--- src/rtl/sfir_tap_sequencer.sv ---
// Tap sequencer for a time-multiplexed FIR MAC: keeps the last nbtap samples in a
// circular buffer and streams x[n]..x[n-nbtap+1] per accepted sample.
// Optional build macro SFIR_TAP_REVERSE_EN streams oldest tap first instead.
module sfir_tap_sequencer #(
    parameter int dsize = 16,
    parameter int nbtap = 4
) (
    input  logic                     clk,
    input  logic                     rst_n,
    input  logic [dsize-1:0]         datain,
    input  logic                     din_valid,
    output logic                     din_ready,
    output logic [dsize-1:0]         tap_data,
    output logic [$clog2(nbtap)-1:0] tap_idx,
    output logic                     tap_valid,
    input  logic                     tap_ready,
    output logic                     tap_last,
    output logic                     busy
);

    localparam int IW = $clog2(nbtap);
    localparam int FW = $clog2(nbtap + 1);
    localparam logic [IW-1:0] NB_M1    = IW'(nbtap - 1);
    localparam logic [FW-1:0] FILL_MAX = FW'(nbtap);

`ifdef SFIR_TAP_REVERSE_EN
    localparam logic [IW-1:0] FIRST_K = NB_M1;
    localparam logic [IW-1:0] LAST_K  = {IW{1'b0}};
`else
    localparam logic [IW-1:0] FIRST_K = {IW{1'b0}};
    localparam logic [IW-1:0] LAST_K  = NB_M1;
`endif

    typedef enum logic [0:0] {
        ST_IDLE = 1'b0,
        ST_SEQ  = 1'b1
    } state_t;

    state_t               state_q, state_d;
    logic [dsize-1:0]     buf_q [nbtap];
    logic [IW-1:0]        wr_ptr_q, wr_ptr_d;
    logic [IW-1:0]        rd_ptr_q, rd_ptr_d;
    logic [FW-1:0]        fill_q, fill_d;
    logic [dsize-1:0]     tap_data_q, tap_data_d;
    logic [IW-1:0]        tap_idx_q, tap_idx_d;
    logic                 tap_valid_q, tap_valid_d;
    logic                 tap_last_q, tap_last_d;
    logic                 busy_q, busy_d;
    logic                 din_ready_q, din_ready_d;

    logic                 accept_s;
    logic                 wr_en_s;
    logic [FW-1:0]        fill_inc_s;
    logic [IW-1:0]        next_k_s;
    logic [IW-1:0]        rd_newest_s;
    logic [FW-1:0]        rd_fill_s;
    logic [IW-1:0]        rd_addr_s;
    logic [dsize-1:0]     rd_data_s;

    // (newest - k) mod nbtap without relying on power-of-two truncation
    function automatic logic [IW-1:0] tap_addr(input logic [IW-1:0] newest,
                                               input logic [IW-1:0] k);
        logic [IW:0] sum;
        if (newest >= k) begin
            sum = {1'b0, newest} - {1'b0, k};
        end else begin
            sum = {1'b0, newest} + (IW+1)'(nbtap) - {1'b0, k};
        end
        return sum[IW-1:0];
    endfunction

    function automatic logic [IW-1:0] step_k(input logic [IW-1:0] k);
`ifdef SFIR_TAP_REVERSE_EN
        return k - IW'(1);
`else
        return k + IW'(1);
`endif
    endfunction

    // Read path: data for the tap presented on the next edge
    always_comb begin
        accept_s    = (state_q == ST_IDLE) && din_valid && din_ready_q;
        fill_inc_s  = (fill_q == FILL_MAX) ? FILL_MAX : fill_q + FW'(1);
        next_k_s    = step_k(tap_idx_q);
        rd_newest_s = rd_ptr_q;
        rd_fill_s   = fill_q;
        rd_data_s   = {dsize{1'b0}};
        if (accept_s) begin
            next_k_s    = FIRST_K;
            rd_newest_s = wr_ptr_q;
            rd_fill_s   = fill_inc_s;
        end else begin
            next_k_s    = step_k(tap_idx_q);
        end
        rd_addr_s = tap_addr(rd_newest_s, next_k_s);
        // Slots beyond the fill level are zero-padded; the word being written bypasses
        if (FW'(next_k_s) < rd_fill_s) begin
            if (accept_s && (rd_addr_s == wr_ptr_q)) begin
                rd_data_s = datain;
            end else begin
                rd_data_s = buf_q[rd_addr_s];
            end
        end else begin
            rd_data_s = {dsize{1'b0}};
        end
    end

    // Sequencer next-state and registered-output next values
    always_comb begin
        state_d     = state_q;
        wr_ptr_d    = wr_ptr_q;
        rd_ptr_d    = rd_ptr_q;
        fill_d      = fill_q;
        tap_data_d  = tap_data_q;
        tap_idx_d   = tap_idx_q;
        tap_valid_d = tap_valid_q;
        tap_last_d  = tap_last_q;
        busy_d      = busy_q;
        din_ready_d = din_ready_q;
        wr_en_s     = 1'b0;
        case (state_q)
            ST_IDLE: begin
                din_ready_d = 1'b1;
                busy_d      = 1'b0;
                if (accept_s) begin
                    wr_en_s     = 1'b1;
                    wr_ptr_d    = (wr_ptr_q == NB_M1) ? {IW{1'b0}} : wr_ptr_q + IW'(1);
                    rd_ptr_d    = wr_ptr_q;
                    fill_d      = fill_inc_s;
                    state_d     = ST_SEQ;
                    din_ready_d = 1'b0;
                    busy_d      = 1'b1;
                    tap_valid_d = 1'b1;
                    tap_idx_d   = next_k_s;
                    tap_data_d  = rd_data_s;
                    tap_last_d  = (next_k_s == LAST_K);
                end else begin
                    state_d = ST_IDLE;
                end
            end
            ST_SEQ: begin
                if (tap_valid_q && tap_ready) begin
                    if (tap_last_q) begin
                        state_d     = ST_IDLE;
                        tap_valid_d = 1'b0;
                        tap_last_d  = 1'b0;
                        busy_d      = 1'b0;
                        din_ready_d = 1'b1;
                    end else begin
                        tap_idx_d  = next_k_s;
                        tap_data_d = rd_data_s;
                        tap_last_d = (next_k_s == LAST_K);
                    end
                end else begin
                    state_d = ST_SEQ;
                end
            end
            default: begin
                state_d     = ST_IDLE;
                tap_valid_d = 1'b0;
                tap_last_d  = 1'b0;
                busy_d      = 1'b0;
                din_ready_d = 1'b0;
            end
        endcase
    end

    // Control and output registers
    always_ff @(posedge clk or negedge rst_n) begin
        if (!rst_n) begin
            state_q     <= ST_IDLE;
            wr_ptr_q    <= {IW{1'b0}};
            rd_ptr_q    <= {IW{1'b0}};
            fill_q      <= {FW{1'b0}};
            tap_data_q  <= {dsize{1'b0}};
            tap_idx_q   <= {IW{1'b0}};
            tap_valid_q <= 1'b0;
            tap_last_q  <= 1'b0;
            busy_q      <= 1'b0;
            din_ready_q <= 1'b0;
        end else begin
            state_q     <= state_d;
            wr_ptr_q    <= wr_ptr_d;
            rd_ptr_q    <= rd_ptr_d;
            fill_q      <= fill_d;
            tap_data_q  <= tap_data_d;
            tap_idx_q   <= tap_idx_d;
            tap_valid_q <= tap_valid_d;
            tap_last_q  <= tap_last_d;
            busy_q      <= busy_d;
            din_ready_q <= din_ready_d;
        end
    end

    // Sample storage, cleared on reset so nothing stale survives
    always_ff @(posedge clk or negedge rst_n) begin
        if (!rst_n) begin
            for (int i = 0; i < nbtap; i++) begin
                buf_q[i] <= {dsize{1'b0}};
            end
        end else if (wr_en_s) begin
            buf_q[wr_ptr_q] <= datain;
        end else begin
            buf_q <= buf_q;
        end
    end

    assign din_ready = din_ready_q;
    assign tap_data  = tap_data_q;
    assign tap_idx   = tap_idx_q;
    assign tap_valid = tap_valid_q;
    assign tap_last  = tap_last_q;
    assign busy      = busy_q;

endmodule

--- config.mk ---
export PLATFORM = asap7
export DESIGN_NAME = sfir_tap_sequencer
export DESIGN_NICKNAME = d
export VERILOG_FILES = /design/src/rtl/sfir_tap_sequencer.sv
export SDC_FILE = /design/constraint.sdc
export NUM_CORES = 1
export LEC_CHECK = 0
export ABC_CLOCK_PERIOD_IN_PS = 190
export BUFFER_PORTS_ARGS = -buffer_cell BUFx2_ASAP7_75t_R
export CAP_MARGIN = 15
export CORE_MARGIN = 1.2
export CORE_UTILIZATION = 54
export CORNER = BC
export CTS_CLUSTER_SIZE = 25
export DETAILED_ROUTE_END_ITERATION = 10
export PLACE_DENSITY = 0.78
export SLEW_MARGIN = 10
export SYNTH_ARGS = -nofsm -noshare
export SYNTH_HDL_FRONTEND = slang
export SYNTH_SLANG_ARGS = --single-unit
--- constraint.sdc ---
# times in ps, capacitances in fF
create_clock -name clk -period 190 [get_ports clk]
set_input_delay 38 -clock clk [delete_from_list [all_inputs] [get_ports clk]]
set_output_delay 38 -clock clk [all_outputs]
set_load 5 [all_outputs]
Word level (Yosys, flattened, before mapping)

Index checks and enable logic that the tools add are counted.

Word-level logic and storage cells: 86
Input bits: 20
Register bits: 94

Order comparisons: 5
Equality and inequality tests: 8
Muxes and demuxes: 40
Add/sub/neg operators: 6
Reduce and logical (&&, ||, !) cells: 10
Bitwise logic cells: 3

Operator list:

| kind                                                                         | number |
|---|---|
| 16-bit two-way mux                                                           | 8 |
| 64-bit bitwise mux                                                           | 1 |
| 16-bit binary-select mux with 2-bit select                                   | 1 |
| 16-bit demux with 2-bit select                                               | 1 |
| 16-bit case mux with 2 select lines                                          | 1 |
| 2-bit two-way mux                                                            | 7 |
| 1-bit two-way mux                                                            | 13 |
| 1-bit case mux with 2 select lines                                           | 5 |
| 2-bit by 1-bit adder with 2-bit output, second input constant                | 3 |
| 3-bit >= comparator, second input constant                                   | 2 |
| 3-bit two-way mux                                                            | 2 |
| 2-bit inverter with 3-bit output                                             | 2 |
| 2-bit AND reduction                                                          | 3 |
| 3-bit AND reduction                                                          | 2 |
| 1-bit logical AND                                                            | 5 |
| 2-bit == test, second input constant                                         | 2 |
| 2-bit by 1-bit != test with 1-bit output, second input constant              | 2 |
| 2-bit != test, second input constant                                         | 2 |
| 2-bit case mux with 2 select lines                                           | 1 |
| 2-bit subtractor                                                             | 2 |
| 3-bit by 1-bit adder with 3-bit output, second input constant                | 1 |
| 3-bit == test, second input constant                                         | 1 |
| 2-bit by 3-bit less-than comparator with 1-bit output                        | 1 |
| 3-bit by 1-bit less-than comparator with 1-bit output, second input constant | 1 |
| 3 further kinds                                                              | 3 |

Logic depth before layout (Yosys ltp)

Gate-level depths: netlist (run 1).

Word-level depth: 16
Depth in mapped cells: 9
Mapped depth without buffers: 6

Worst setup path after synthesis (run 1)

OpenSTA, ideal clock, no wires.

Path kind: flip-flop to flip-flop
From: register din_ready_q (netlist: din_ready)
To: register tap_data_q[2] (netlist: tap_data[2])
Buffers on the path: 2
Arrival: 210.1 ps
Stages on the path, launching flop included: 9
Slack: -26.1 ps
Cell sequence: DFFASRHQNx1 INVx3 AND4x2 AO21x1 BUFx3 BUFx6f AOI21x1 AO32x1 AO222x2

Word-level cells in the longest chain between the ends: 14

Ends and longest elaborated chain:

| item                                                   | line | RTL |
|---|---|---|
| start: declaration                                     | 49   | `logic din_ready_q, din_ready_d;` |
| start signal: assignment                               | 191  | `din_ready_q <= din_ready_d;` |
| 1-bit logical AND *                                    | 82   | `accept_s = (state_q == ST_IDLE) && din_valid && din_ready_q;` |
| 2-bit two-way mux                                      | n/a  |  |
| 2-bit by 1-bit adder with 2-bit output                 | 67   | `sum = {1'b0, newest} + (IW+1)'(nbtap) - {1'b0, k};` |
| 2-bit subtractor                                       | 67   |  |
| 2-bit two-way mux                                      | 64   | `if (newest >= k) begin` |
| 2-bit inverter with 3-bit output (implied by the code) | 101  | `rd_data_s = buf_q[rd_addr_s];` |
| 16-bit binary-select mux with 2-bit select             | 101  |  |
| 16-bit two-way mux (implied by the code) (2 in series) | 101  |  |
| 16-bit two-way mux                                     | 98   | `if (accept_s && (rd_addr_s == wr_ptr_q)) begin` |
| 16-bit two-way mux                                     | 97   | `if (FW'(next_k_s) < rd_fill_s) begin` |
| 16-bit two-way mux                                     | 143  | `if (tap_last_q) begin` |
| 16-bit two-way mux                                     | 142  | `if (tap_valid_q && tap_ready) begin` |
| 16-bit case mux with 2 select lines                    | 121  | `case (state_q)` |
| end signal: assignment                                 | 175  | `tap_data_q <= {dsize{1'b0}};` |
| end signal: assignment                                 | 186  | `tap_data_q <= tap_data_d;` |
| end: declaration                                       | 44   | `logic [dsize-1:0] tap_data_q, tap_data_d;` |

Mark *: on every way between the ends. The rest lies on a longest branch, timed or not. The select of a mux whose other input is x is not followed.
A chain may end at the register's enable or synchronous reset.

Worst setup path in the final report (run 1)

From: register tap_idx_q[1] (netlist: tap_idx[1])
To: register tap_data_q[2] (netlist: tap_data[2])

Word-level cells in the longest chain between the ends: 13

Ends and longest elaborated chain:

| item                                                   | line | RTL |
|---|---|---|
| start: declaration                                     | 45   | `logic [IW-1:0] tap_idx_q, tap_idx_d;` |
| start signal: assignment                               | 176  | `tap_idx_q <= {IW{1'b0}};` |
| start signal: assignment                               | 187  | `tap_idx_q <= tap_idx_d;` |
| 2-bit by 1-bit adder with 2-bit output *               | 76   | `return k + IW'(1);` |
| 2-bit two-way mux *                                    | 88   | `if (accept_s) begin` |
| 2-bit subtractor, or another cell as far along         | 67   |  |
| 2-bit two-way mux                                      | 64   |  |
| 2-bit inverter with 3-bit output (implied by the code) | 101  |  |
| 16-bit binary-select mux with 2-bit select             | 101  |  |
| 16-bit two-way mux (implied by the code) (2 in series) | 101  |  |
| 16-bit two-way mux                                     | 98   |  |
| 16-bit two-way mux *                                   | 97   |  |
| 16-bit two-way mux                                     | 143  |  |
| 16-bit two-way mux                                     | 142  |  |
| 16-bit case mux with 2 select lines *                  | 121  |  |

Marks and branches as above.

==> flow_summary.json, run 1 <==
{
  "ys_seq_area_share_pct": 51.60,
  "leakage_nw": 42.23,
  "drcViolationCount": 0,
  "final.min_clock_period_ps": 219.0,
  "fin_skew_ps": 4.014,
  "maxCapViolCount": 0,
  "cts.clk_slew.worst_paths_ps": 23,
  "crit_arrival_ps": 255,
  "layout.nets": 624,
  "status": "finished, violations left",
  "p_switching_w": 0.001972,
  "setup_viol": 17,
  "crit_fanout": 16,
  "r2r_slack_ps": -29,
  "grtUsageTotal_pct": 8.871,
  "tns_ps": -427.5,
  "die_w_um": 13.71,
  "pin_count": 42,
  "area_delta_synth_final_pct": 21.85,
  "n_fill_cell": 602,
  "antennaDiodeCount": 0,
  "internal-power_w": 0.002895,
  "cp-end-kind": "flop",
  "use_m4_pct": 2.401,
  "first_pass_iters": 3,
  "async_flop_share_pct": 100.0,
  "grt_pass1_vias": 4416,
  "port-buffer-count": 41,
  "reg2reg_depth": 7,
  "root_buffer": "BUFx4",
  "grt_max_degree": 28,
  "combPwrFrac_pct": 56.4,
  "route.m3.wl_um": 729,
  "relSlewSlack_pct": 82.66,
  "critical_path_class": "flop to flop",
  "drt_wl_total_mm": 1.435,
  "regArea_um2": 35.63,
  "cts_max_level": 3,
  "layout-drive-gt1-share_pct": 31.69,
  "use_m2_pct": 19.76,
  "die_h_um": 13.71,
  "drt-vias-per-instance": 7.019,
  "num_rows": 41,
  "ant_nets": 0,
  "yosysWarningCount": 1,
  "cts_tree": "built",
  "num_vias": 4850,
  "placed_area_um2": 79.67,
  "busiest_layer": "M2",
  "r2r-start": "tap_idx[1]",
  "finalHoldViolCount": 0,
  "drt_iter0_drc": 115,
  "rsz0062_at_grt": "true",
  "violations": "setup timing",
  "postSynthCellCount": 432,
  "multi_input_area_um2": 29.06,
  "switching_share_pct": 40.52,
  "overflow": 0,
  "period_share_pct": 115.3,
  "cp-endpoint": "tap_data[2]",
  "gp_congestion": 0.5519,
  "layout_setup_ws_ps": -29.01,
  "syn-mean-instance-area_um2": 0.1598,
  "r2r_end": "tap_data[2]",
  "p_per_area_mw_per_mm2": 57850,
  "crit_path_start_kind": "flop",
  "slew_violations": 0,
  "wl_m4_um": 177,
  "clkSinkCount": 94,
  "clkPwrFrac_pct": 9.8,
  "synth.area.top_cells": "DFFASRHQNx1, NAND2x1, OA21x2, AO21x1, NOR2x1",
  "core_um2": 124.3,
  "die_area_um2": 187.9,
  "grt_pass1_wl_mm": 2.172,
  "tightest_slew_ps": 55.50,
  "pwr-share-seq_pct": 33.7,
  "crit_start": "tap_idx[1]",
  "clk_latency_ps": 50,
  "netlist.top_cell.by_area": "DFFASRHQNx1",
  "start_util_pct": 55.53,
  "cts_buffers": 9,
  "ys_dominant_reg_cell": "DFFASRHQNx1",
  "fin_area_um2": 84.14,
  "post_drt_wl_per_cell_um": 2.077,
  "hpwl_um": 894,
  "crit_required_ps": 226,
  "synth_cell_types": 35,
  "min_path_type": "primary input to flop",
  "synth_seq_cells": 94,
  "grt_use_m3_pct": 18.26,
  "irDropWorstVdd_mv": 30.54,
  "max_freq_ghz": 4.566,
  "cts_buffer_depth": 2,
  "m2Wirelength_um": 484,
  "netlist_area_um2": 69.05,
  "synth_top_area_share_pct": 51.60
}
[worst max-delay path, stage by stage (launching register included)]
cell and delay [ps]:
DFFASRHQNx1 58, XOR2x1 25, AND3x1 16, OA33x2 29
BUFx6f 20, AOI21x1 12, AO32x1 20, AO222x2 19
[cells in the final DEF (no fill, tap or decap), types with 3 or more instances in the layout]
| cell | instances |
|---|---|
| DFFASRHQNx1 | 94 |
| BUFx2 | 43 |
| NAND2x1 | 84 |
| AO222x2 | 16 |
| BUFx6f | 25 |
| INVx1 | 25 |
| BUFx4 | 9 |
| TIEHIx1 | 94 |
| NOR2x1 | 33 |
| AO21x1 | 38 |
| OA21x2 | 41 |
| XNOR2x2 | 5 |
| BUFx4f | 3 |
| INVx3 | 4 |
| AO32x1 | 16 |
| BUFx3 | 24 |
| AOI21x1 | 19 |
[through the flow]
step	hold slack, ps	std cells	utilization, %	setup WS (ps)	total power (W)
finish	3.856	691	67.67	-29.01	0.004868
floorplan	21.10	525	-	-24.89	0.004008
global placement	37.54	659	64.07	-22.96	0.004253
CTS	1.458	685	66.63	-24.66	0.004820
detailed placement	38.00	659	64.07	-25.04	0.004299
global route	1.969	691	67.67	-32.91	0.005011
[timing repair]
item | CTS | global route
setup buffers | 6 | 0
cloned | 3 | 5
hold buffers | 1 | 1
resized for setup | 10 | 21
hold endpoints to repair | 10 | 1
pin swaps | 2 | 1
endpoints found under the setup margin | 49 | 68
[registers in the layout (all words and copies together), names as in the netlist]
register   cells
tap_idx        2
tap_data      16
tap_last       1
buf_q         64
din_ready      1
wr_ptr_q       2
busy           1
tap_valid      1
state_q        1
fill_q         3
rd_ptr_q       2
[kinds of logic (layout without fill, tap and decap cells)]
| group | Yosys count | after routing | share of synthesized area [%] |
|---|---|---|---|
| simple gates | 137 | 137 | 17.69 |
| xor+xnor | 8 | 8 | 1.921 |
| flops | 94 | 94 | 51.60 |
| buf+inv | 59 | 141 | 7.073 |
| other cells | 1 | 94 | 0.06334 |
| compound gates | 133 | 135 | 21.64 |
[Yosys cell counts, drive strengths merged, types with 4 or more instances]
cell,n
DFFASRHQN,94
NAND2,86
OA21,39
AO21,38
NOR2,33
BUF,30
INV,29
AOI21,19
AO222,16
AO32,16
XNOR2,7
AND3,5
AND4,4
[power groups by stage]
stage	sequential [W]	clock, W	combinational, W
2_1_floorplan	0.00165	0	0.00236
3_3_place_gp	0.00166	0	0.00259
3_5_place_dp	0.00167	0	0.00263
4_1_cts	0.00164	0.000478	0.00270
5_1_grt	0.00166	0.000500	0.00285
6_report	0.00164	0.000479	0.00275
[how the worst min path moves through the flow]
stage                     startpoint   endpoint  slack, ps  cells after the start
after floorplan                rst_n   buf_q[0]         21                      0
after global placement     tap_valid  tap_valid         38                      1
after detailed placement   tap_valid  tap_valid         38                      1
after CTS                      rst_n  buf_q[55]          1                      2
after global routing       datain[5]  buf_q[53]          2                      2
final                      datain[9]  buf_q[25]          4                      2
[layer usage]
layer	part of all wire, %	vias to the layer above
M3	51	391
M4	12	40
M1	-	1730
M2	34	2689
M7	0	-
M6	0	0
M5	3.1	0
[final cells by class]
cell class              instances  share of cell area [%]
tie cells                      94                   4.887
clock buffers                  11                   1.646
repair buffers                 96                   11.28
clock inverters                 5                  0.8144
well taps                      82                   2.842
multi-input cells             280                   34.53
inverters                      29                   1.646
flip-flops and latches         94                   42.35
No activity file was read; power rests on OpenSTA's default activity.
==> run 2, diff against run 1 <==
--- a/config.mk
+++ b/config.mk
@@ -5,15 +5,15 @@
 export SDC_FILE = /design/constraint.sdc
 export NUM_CORES = 1
 export LEC_CHECK = 0
-export ABC_CLOCK_PERIOD_IN_PS = 190
+export ABC_CLOCK_PERIOD_IN_PS = 260
 export BUFFER_PORTS_ARGS = -buffer_cell BUFx2_ASAP7_75t_R
 export CAP_MARGIN = 15
 export CORE_MARGIN = 1.2
-export CORE_UTILIZATION = 54
+export CORE_UTILIZATION = 60
 export CORNER = BC
 export CTS_CLUSTER_SIZE = 25
 export DETAILED_ROUTE_END_ITERATION = 10
-export PLACE_DENSITY = 0.78
+export PLACE_DENSITY = 0.82
 export SLEW_MARGIN = 10
 export SYNTH_ARGS = -nofsm -noshare
 export SYNTH_HDL_FRONTEND = slang
==> constraint.sdc (replaced) <==
# times in ps, capacitances in fF
create_clock -name clk -period 260 [get_ports clk]
set_input_delay 52 -clock clk [delete_from_list [all_inputs] [get_ports clk]]
set_output_delay 52 -clock clk [all_outputs]
set_load 5 [all_outputs]
==> run 2 against run 1 <==
The flow now finishes without violations; via count shrank 6.5%; total power shrank 31%; first-iteration DRC count grew 19%; global-route usage shrank 0.085 points; sequential share of layout area grew 3.0 points; register-to-register slack gained 48 ps; highest routed layer unchanged.
==> flow_summary.json, run 2 (synthesis results as in run 1) <==
{
  "status": "finished clean",
  "period_share_pct": 92.51,
  "leakage_nw": 36.35,
  "die_w_um": 13.13,
  "route.m3.wl_um": 621,
  "cts_buffer_depth": 2,
  "internal-power_w": 0.001994,
  "post_drt_wl_per_cell_um": 1.868,
  "n_fill_cell": 575,
  "layout-drive-gt1-share_pct": 25.70,
  "p_switching_w": 0.001345,
  "cp-end-kind": "flop",
  "die_area_um2": 172.3,
  "crit_path_start_kind": "flop",
  "slew_violations": 0,
  "tns_ps": 0,
  "largest-register": "buf_q",
  "critical_path_class": "flop to flop",
  "die_h_um": 13.13,
  "root_buffer": "BUFx4",
  "switching_share_pct": 40.28,
  "drt_iter0_drc": 137,
  "reg2reg_depth": 6,
  "fin_skew_ps": 3.366,
  "num_rows": 39,
  "clkPwrFrac_pct": 10.0,
  "cts_setup_buffers": 0,
  "cts_resized": 0,
  "cts_tree": "built",
  "gp_congestion": 0.5608,
  "pwr-share-seq_pct": 36.7,
  "core_um2": 112.0,
  "cts_max_level": 3,
  "num_vias": 4535,
  "drt-vias-per-instance": 7.020,
  "crit_fanout": 14,
  "hpwl_um": 826.2,
  "pin_count": 42,
  "drt_wl_total_mm": 1.207,
  "p_per_area_mw_per_mm2": 42490,
  "crit_arrival_ps": 285,
  "clk_latency_ps": 49,
  "max_freq_ghz": 4.158,
  "cts_buffers": 9,
  "grtUsageTotal_pct": 8.786,
  "placed_area_um2": 76.78,
  "setup_viol": 0,
  "wl_m4_um": 124,
  "drcViolationCount": 0,
  "antennaDiodeCount": 0,
  "finalHoldViolCount": 0,
  "start_util_pct": 61.64,
  "overflow": 0,
  "clkSinkCount": 94,
  "irDropWorstVdd_mv": 17.56,
  "grt_pass1_wl_mm": 2.017,
  "grt_pass1_vias": 4212,
  "relSlewSlack_pct": 65.97,
  "min_path_type": "primary input to asynchronous set/reset pin",
  "rsz0062_at_grt": "false",
  "area_delta_synth_final_pct": 13.81,
  "crit_required_ps": 304,
  "largest_reg_flops": 64,
  "cts_hold_buf": 0,
  "cts.clk_slew.worst_paths_ps": 20,
  "first_pass_iters": 4,
  "m2Wirelength_um": 418,
  "combPwrFrac_pct": 53.3,
  "maxCapViolCount": 0,
  "final_cell_mix": "DFFASRHQNx1, TIEHIx1, NAND2x1",
  "tightest_slew_ps": 108.9,
  "fin_area_um2": 78.59,
  "routed.top_layer": "M5",
  "ant_nets": 0,
  "port-buffer-count": 41,
  "layout.nets": 583,
  "final.min_clock_period_ps": 240.5,
  "grt_max_degree": 56
}
## run 2: cell count changes in the layout (fill, tap and decap cells not counted), moves of 2 or more
cell,before,now
OA21x2,41,39
BUFx8,0,2
AND3x4,2,0
AND3x1,2,4
NAND2x2,2,0
BUFx4f,3,0
NAND2x1,84,86
BUFx6f,25,9
BUFx3,24,7
INVx3,4,2
## run 2: worst max-delay path, stage by stage (launching register included)
cell	delay [ps]
DFFASRHQNx1	70
AND4x1	37
AO31x2	40
BUFx6f	26
NAND2x1	8
AO32x1	22
AO222x2	30
## run 2: path summary, 6_finish.rpt
path                            from     endpoint  slack [ps]
setup reg to reg             state_q  tap_data[3]          19
setup / recovery             state_q  tap_data[3]          19
hold / removal                 rst_n    buf_q[57]          15
min in group clk           datain[4]    buf_q[20]          19
max in group asynchronous      rst_n    fill_q[0]         209
hold reg to reg            tap_valid    tap_valid          39
## run 2: layer usage
layer  track usage (%)  vias up
M2               19.25     2548
M4               2.139       39
M1                   -     1644
M3               18.27      304
M6                   0        0
M5               3.266        0
M7                   0        -
## run 2: metrics by stage
step                setup slack, ps  utilization [%]  hold slack [ps]  power [W]  instances
floorplan                     43.92                -            35.10   0.002927        525
global placement              29.78            68.54            39.88   0.002983        630
detailed placement            26.10            68.54            38.35   0.003011        630
CTS                           22.56            70.15            17.10   0.003336        646
global route                  14.37            70.15            13.22   0.003447        646
finish                        19.48            70.15            15.18   0.003339        646
## run 2: final cells by class
cell class	count	area, µm²	share of cell area (%)
clock inverter	2	0.1604	0.2041
inverter	29	1.356	1.725
multi-input combinational	278	28.49	36.25
tie	94	4.112	5.232
sequential	94	35.63	45.34
clock buffer	14	1.648	2.096
timing repair buffer	57	4.913	6.252
tap	78	2.274	2.894
## run 2: power by group through the flow
stage | registers (W) | logic (W) | clock network (W)
6_report | 0.00122 | 0.00178 | 0.000334
2_1_floorplan | 0.00120 | 0.00172 | 0
4_1_cts | 0.00122 | 0.00178 | 0.000336
5_1_grt | 0.00124 | 0.00186 | 0.000352
3_3_place_gp | 0.00124 | 0.00175 | 0
3_5_place_dp | 0.00124 | 0.00177 | 0
==> run 3, diff against run 2 <==
--- a/config.mk
+++ b/config.mk
@@ -13,7 +13,7 @@
 export CORNER = BC
 export CTS_CLUSTER_SIZE = 25
 export DETAILED_ROUTE_END_ITERATION = 10
-export PLACE_DENSITY = 0.82
+export PLACE_DENSITY_LB_ADDON = 0.08
 export SLEW_MARGIN = 10
 export SYNTH_ARGS = -nofsm -noshare
 export SYNTH_HDL_FRONTEND = slang
==> constraint.sdc (replaced) <==
# times in ps, capacitances in fF
create_clock -name clk -period 260 [get_ports clk]
set_input_delay 26 -clock clk [delete_from_list [all_inputs] [get_ports clk]]
set_output_delay 26 -clock clk [all_outputs]
set_load 5 [all_outputs]
==> run 3 against run 2 <==
Hold slack worse by 15 ps; setup slack got worse by 2.5 ps; sequential power barely moved; largest power group unchanged; total power grew 2.6%; count of clock-buffer cells in the layout unchanged; global-route usage is 0.57 points higher; critical path depth increased by 1; largest cell class unchanged; design area up 2.0%; routed wire length increased by 7.4%; sequential cell count stayed put; highest routed layer unchanged; sequential share of layout area decreased by 0.90 points; non-clock buffer count up 19.
==> flow_summary.json, run 3 (synthesis results as in run 1) <==
{
  "final.min_clock_period_ps": 243.0,
  "gp_congestion": 0.5686,
  "die_h_um": 13.13,
  "start_util_pct": 61.64,
  "m2Wirelength_um": 449,
  "crit_required_ps": 305,
  "maxCapViolCount": 0,
  "grt_pass1_vias": 4454,
  "placed_area_um2": 76.66,
  "clk_latency_ps": 50,
  "regArea_um2": 35.63,
  "cts_max_level": 3,
  "drt-vias-per-instance": 6.932,
  "cts_buffer_depth": 2,
  "cts.clk_slew.worst_paths_ps": 23,
  "hold_depth": 4,
  "grt_pass1_wl_mm": 2.143,
  "hpwl_um": 850.6,
  "tns_ps": 0,
  "status": "finished clean",
  "p_total_w": 0.003425,
  "final_core_util_pct": 71.57,
  "die_area_um2": 172.3,
  "post_drt_wl_per_cell_um": 1.949,
  "rsz0062_at_grt": "false",
  "drt_wl_total_mm": 1.296,
  "largest_reg_flops": 64,
  "min_path_type": "primary input to flop",
  "core_um2": 112.0,
  "slew_violations": 0,
  "num_vias": 4610,
  "die_w_um": 13.13,
  "drcViolationCount": 0,
  "layout.nets": 602,
  "relSlewSlack_pct": 61.92,
  "period_share_pct": 93.47,
  "reg2reg_depth": 7,
  "worstHoldStart": "tap_ready",
  "crit_path_start_kind": "flop",
  "r2r-start": "din_ready",
  "ant_nets": 0,
  "cts_buffers": 9,
  "setup_viol": 0,
  "wl_m4_um": 118,
  "multi_input_area_um2": 28.49,
  "crit_fanout": 16,
  "n_fill_cell": 595,
  "tightest_slew_ps": 121.9,
  "crit_arrival_ps": 288,
  "routed.top_layer": "M5",
  "overflow": 0,
  "grt_max_degree": 35,
  "cts_setup_buffers": 0,
  "stdcell_count": 665,
  "min_to": "tap_last",
  "r2r_end": "tap_data[10]",
  "max_freq_ghz": 4.115,
  "clkSinkCount": 94,
  "cp-end-kind": "flop",
  "cts_resized": 0,
  "route.m3.wl_um": 686,
  "pin_count": 42,
  "fin_area_um2": 80.18,
  "area_delta_synth_final_pct": 16.11,
  "final_cell_mix": "DFFASRHQNx1, TIEHIx1, NAND2x1",
  "num_rows": 39,
  "irDropWorstVdd_mv": 17.79,
  "port-buffer-count": 41,
  "critical_path_class": "flop to flop",
  "layout-drive-gt1-share_pct": 28.11,
  "root_buffer": "BUFx4",
  "cts_hold_buf": 17,
  "dpl.cell_count": 632,
  "finalHoldViolCount": 0,
  "grtUsageTotal_pct": 9.357,
  "antennaDiodeCount": 0,
  "cts_tree": "built",
  "first_pass_iters": 4,
  "fin_skew_ps": 4.752,
  "r2r_slack_ps": 17,
  "leakage_nw": 37.19,
  "drt_iter0_drc": 180,
  "largest-register": "buf_q",
  "p_per_area_mw_per_mm2": 42710
}
## run 3: cell types whose count changed in the layout (fill, tap and decap cells not counted)
| cell | before | now |
|---|---|---|
| BUFx12 | 1 | 5 |
| BUFx2 | 43 | 58 |
| BUFx3 | 7 | 14 |
| BUFx6f | 9 | 4 |
| BUFx8 | 2 | 0 |
| INVx3 | 2 | 1 |
| INVx5 | 0 | 1 |
## run 3: area by class of cell
| cell class | instances | share of cell area (%) |
|---|---|---|
| Multi-Input combinational cell | 278 | 35.53 |
| Timing Repair Buffer | 76 | 7.529 |
| Clock inverter | 2 | 0.2364 |
| Clock buffer | 14 | 2.600 |
| Inverter | 29 | 1.691 |
| Tie cell | 94 | 5.128 |
| Sequential cell | 94 | 44.44 |
| Tap cell | 78 | 2.837 |
## run 3: how the worst max path moves through the flow
stage	startpoint	to	slack, ps	depth (start not counted)
global placement	state_q	tap_data[0]	27	5
CTS	din_ready	tap_data[0]	20	7
floorplan	din_ready	tap_data[2]	44	8
finish	din_ready	tap_data[10]	17	7
global route	din_ready	tap_data[10]	15	7
detailed placement	state_q	tap_data[0]	26	5
## run 3: worst max-delay path, stage by stage, from the launching register on
cell and delay (ps):
DFFASRHQNx1 59, INVx3 16, AND4x1 30, AO31x2 39, BUFx6f 27, NAND2x1 8, AO32x1 22, AO222x2 30
## run 3: through the flow
step           worst slack (ps)  hold slack, ps
6_report                  16.99          0.5768
5_1_grt                   14.69         0.02077
4_1_cts                   20.03          0.2789
3_5_place_dp              25.77           38.29
3_3_place_gp              27.34           38.03
2_1_floorplan             43.92           9.097
## run 3: power breakdown
part	internal, W	switching (W)
clock network	0.000218	0.000189
registers	0.000975	0.000243
logic	0.000861	0.000939
## run 3: routing by layer
layer / up-vias / track usage [%]
M1: 1681 / -
M2: 2587 / 20.77
M3: 298 / 19.73
M4: 44 / 1.891
M5: 0 / 3.243
M6: 0 / 0
M7: - / 0
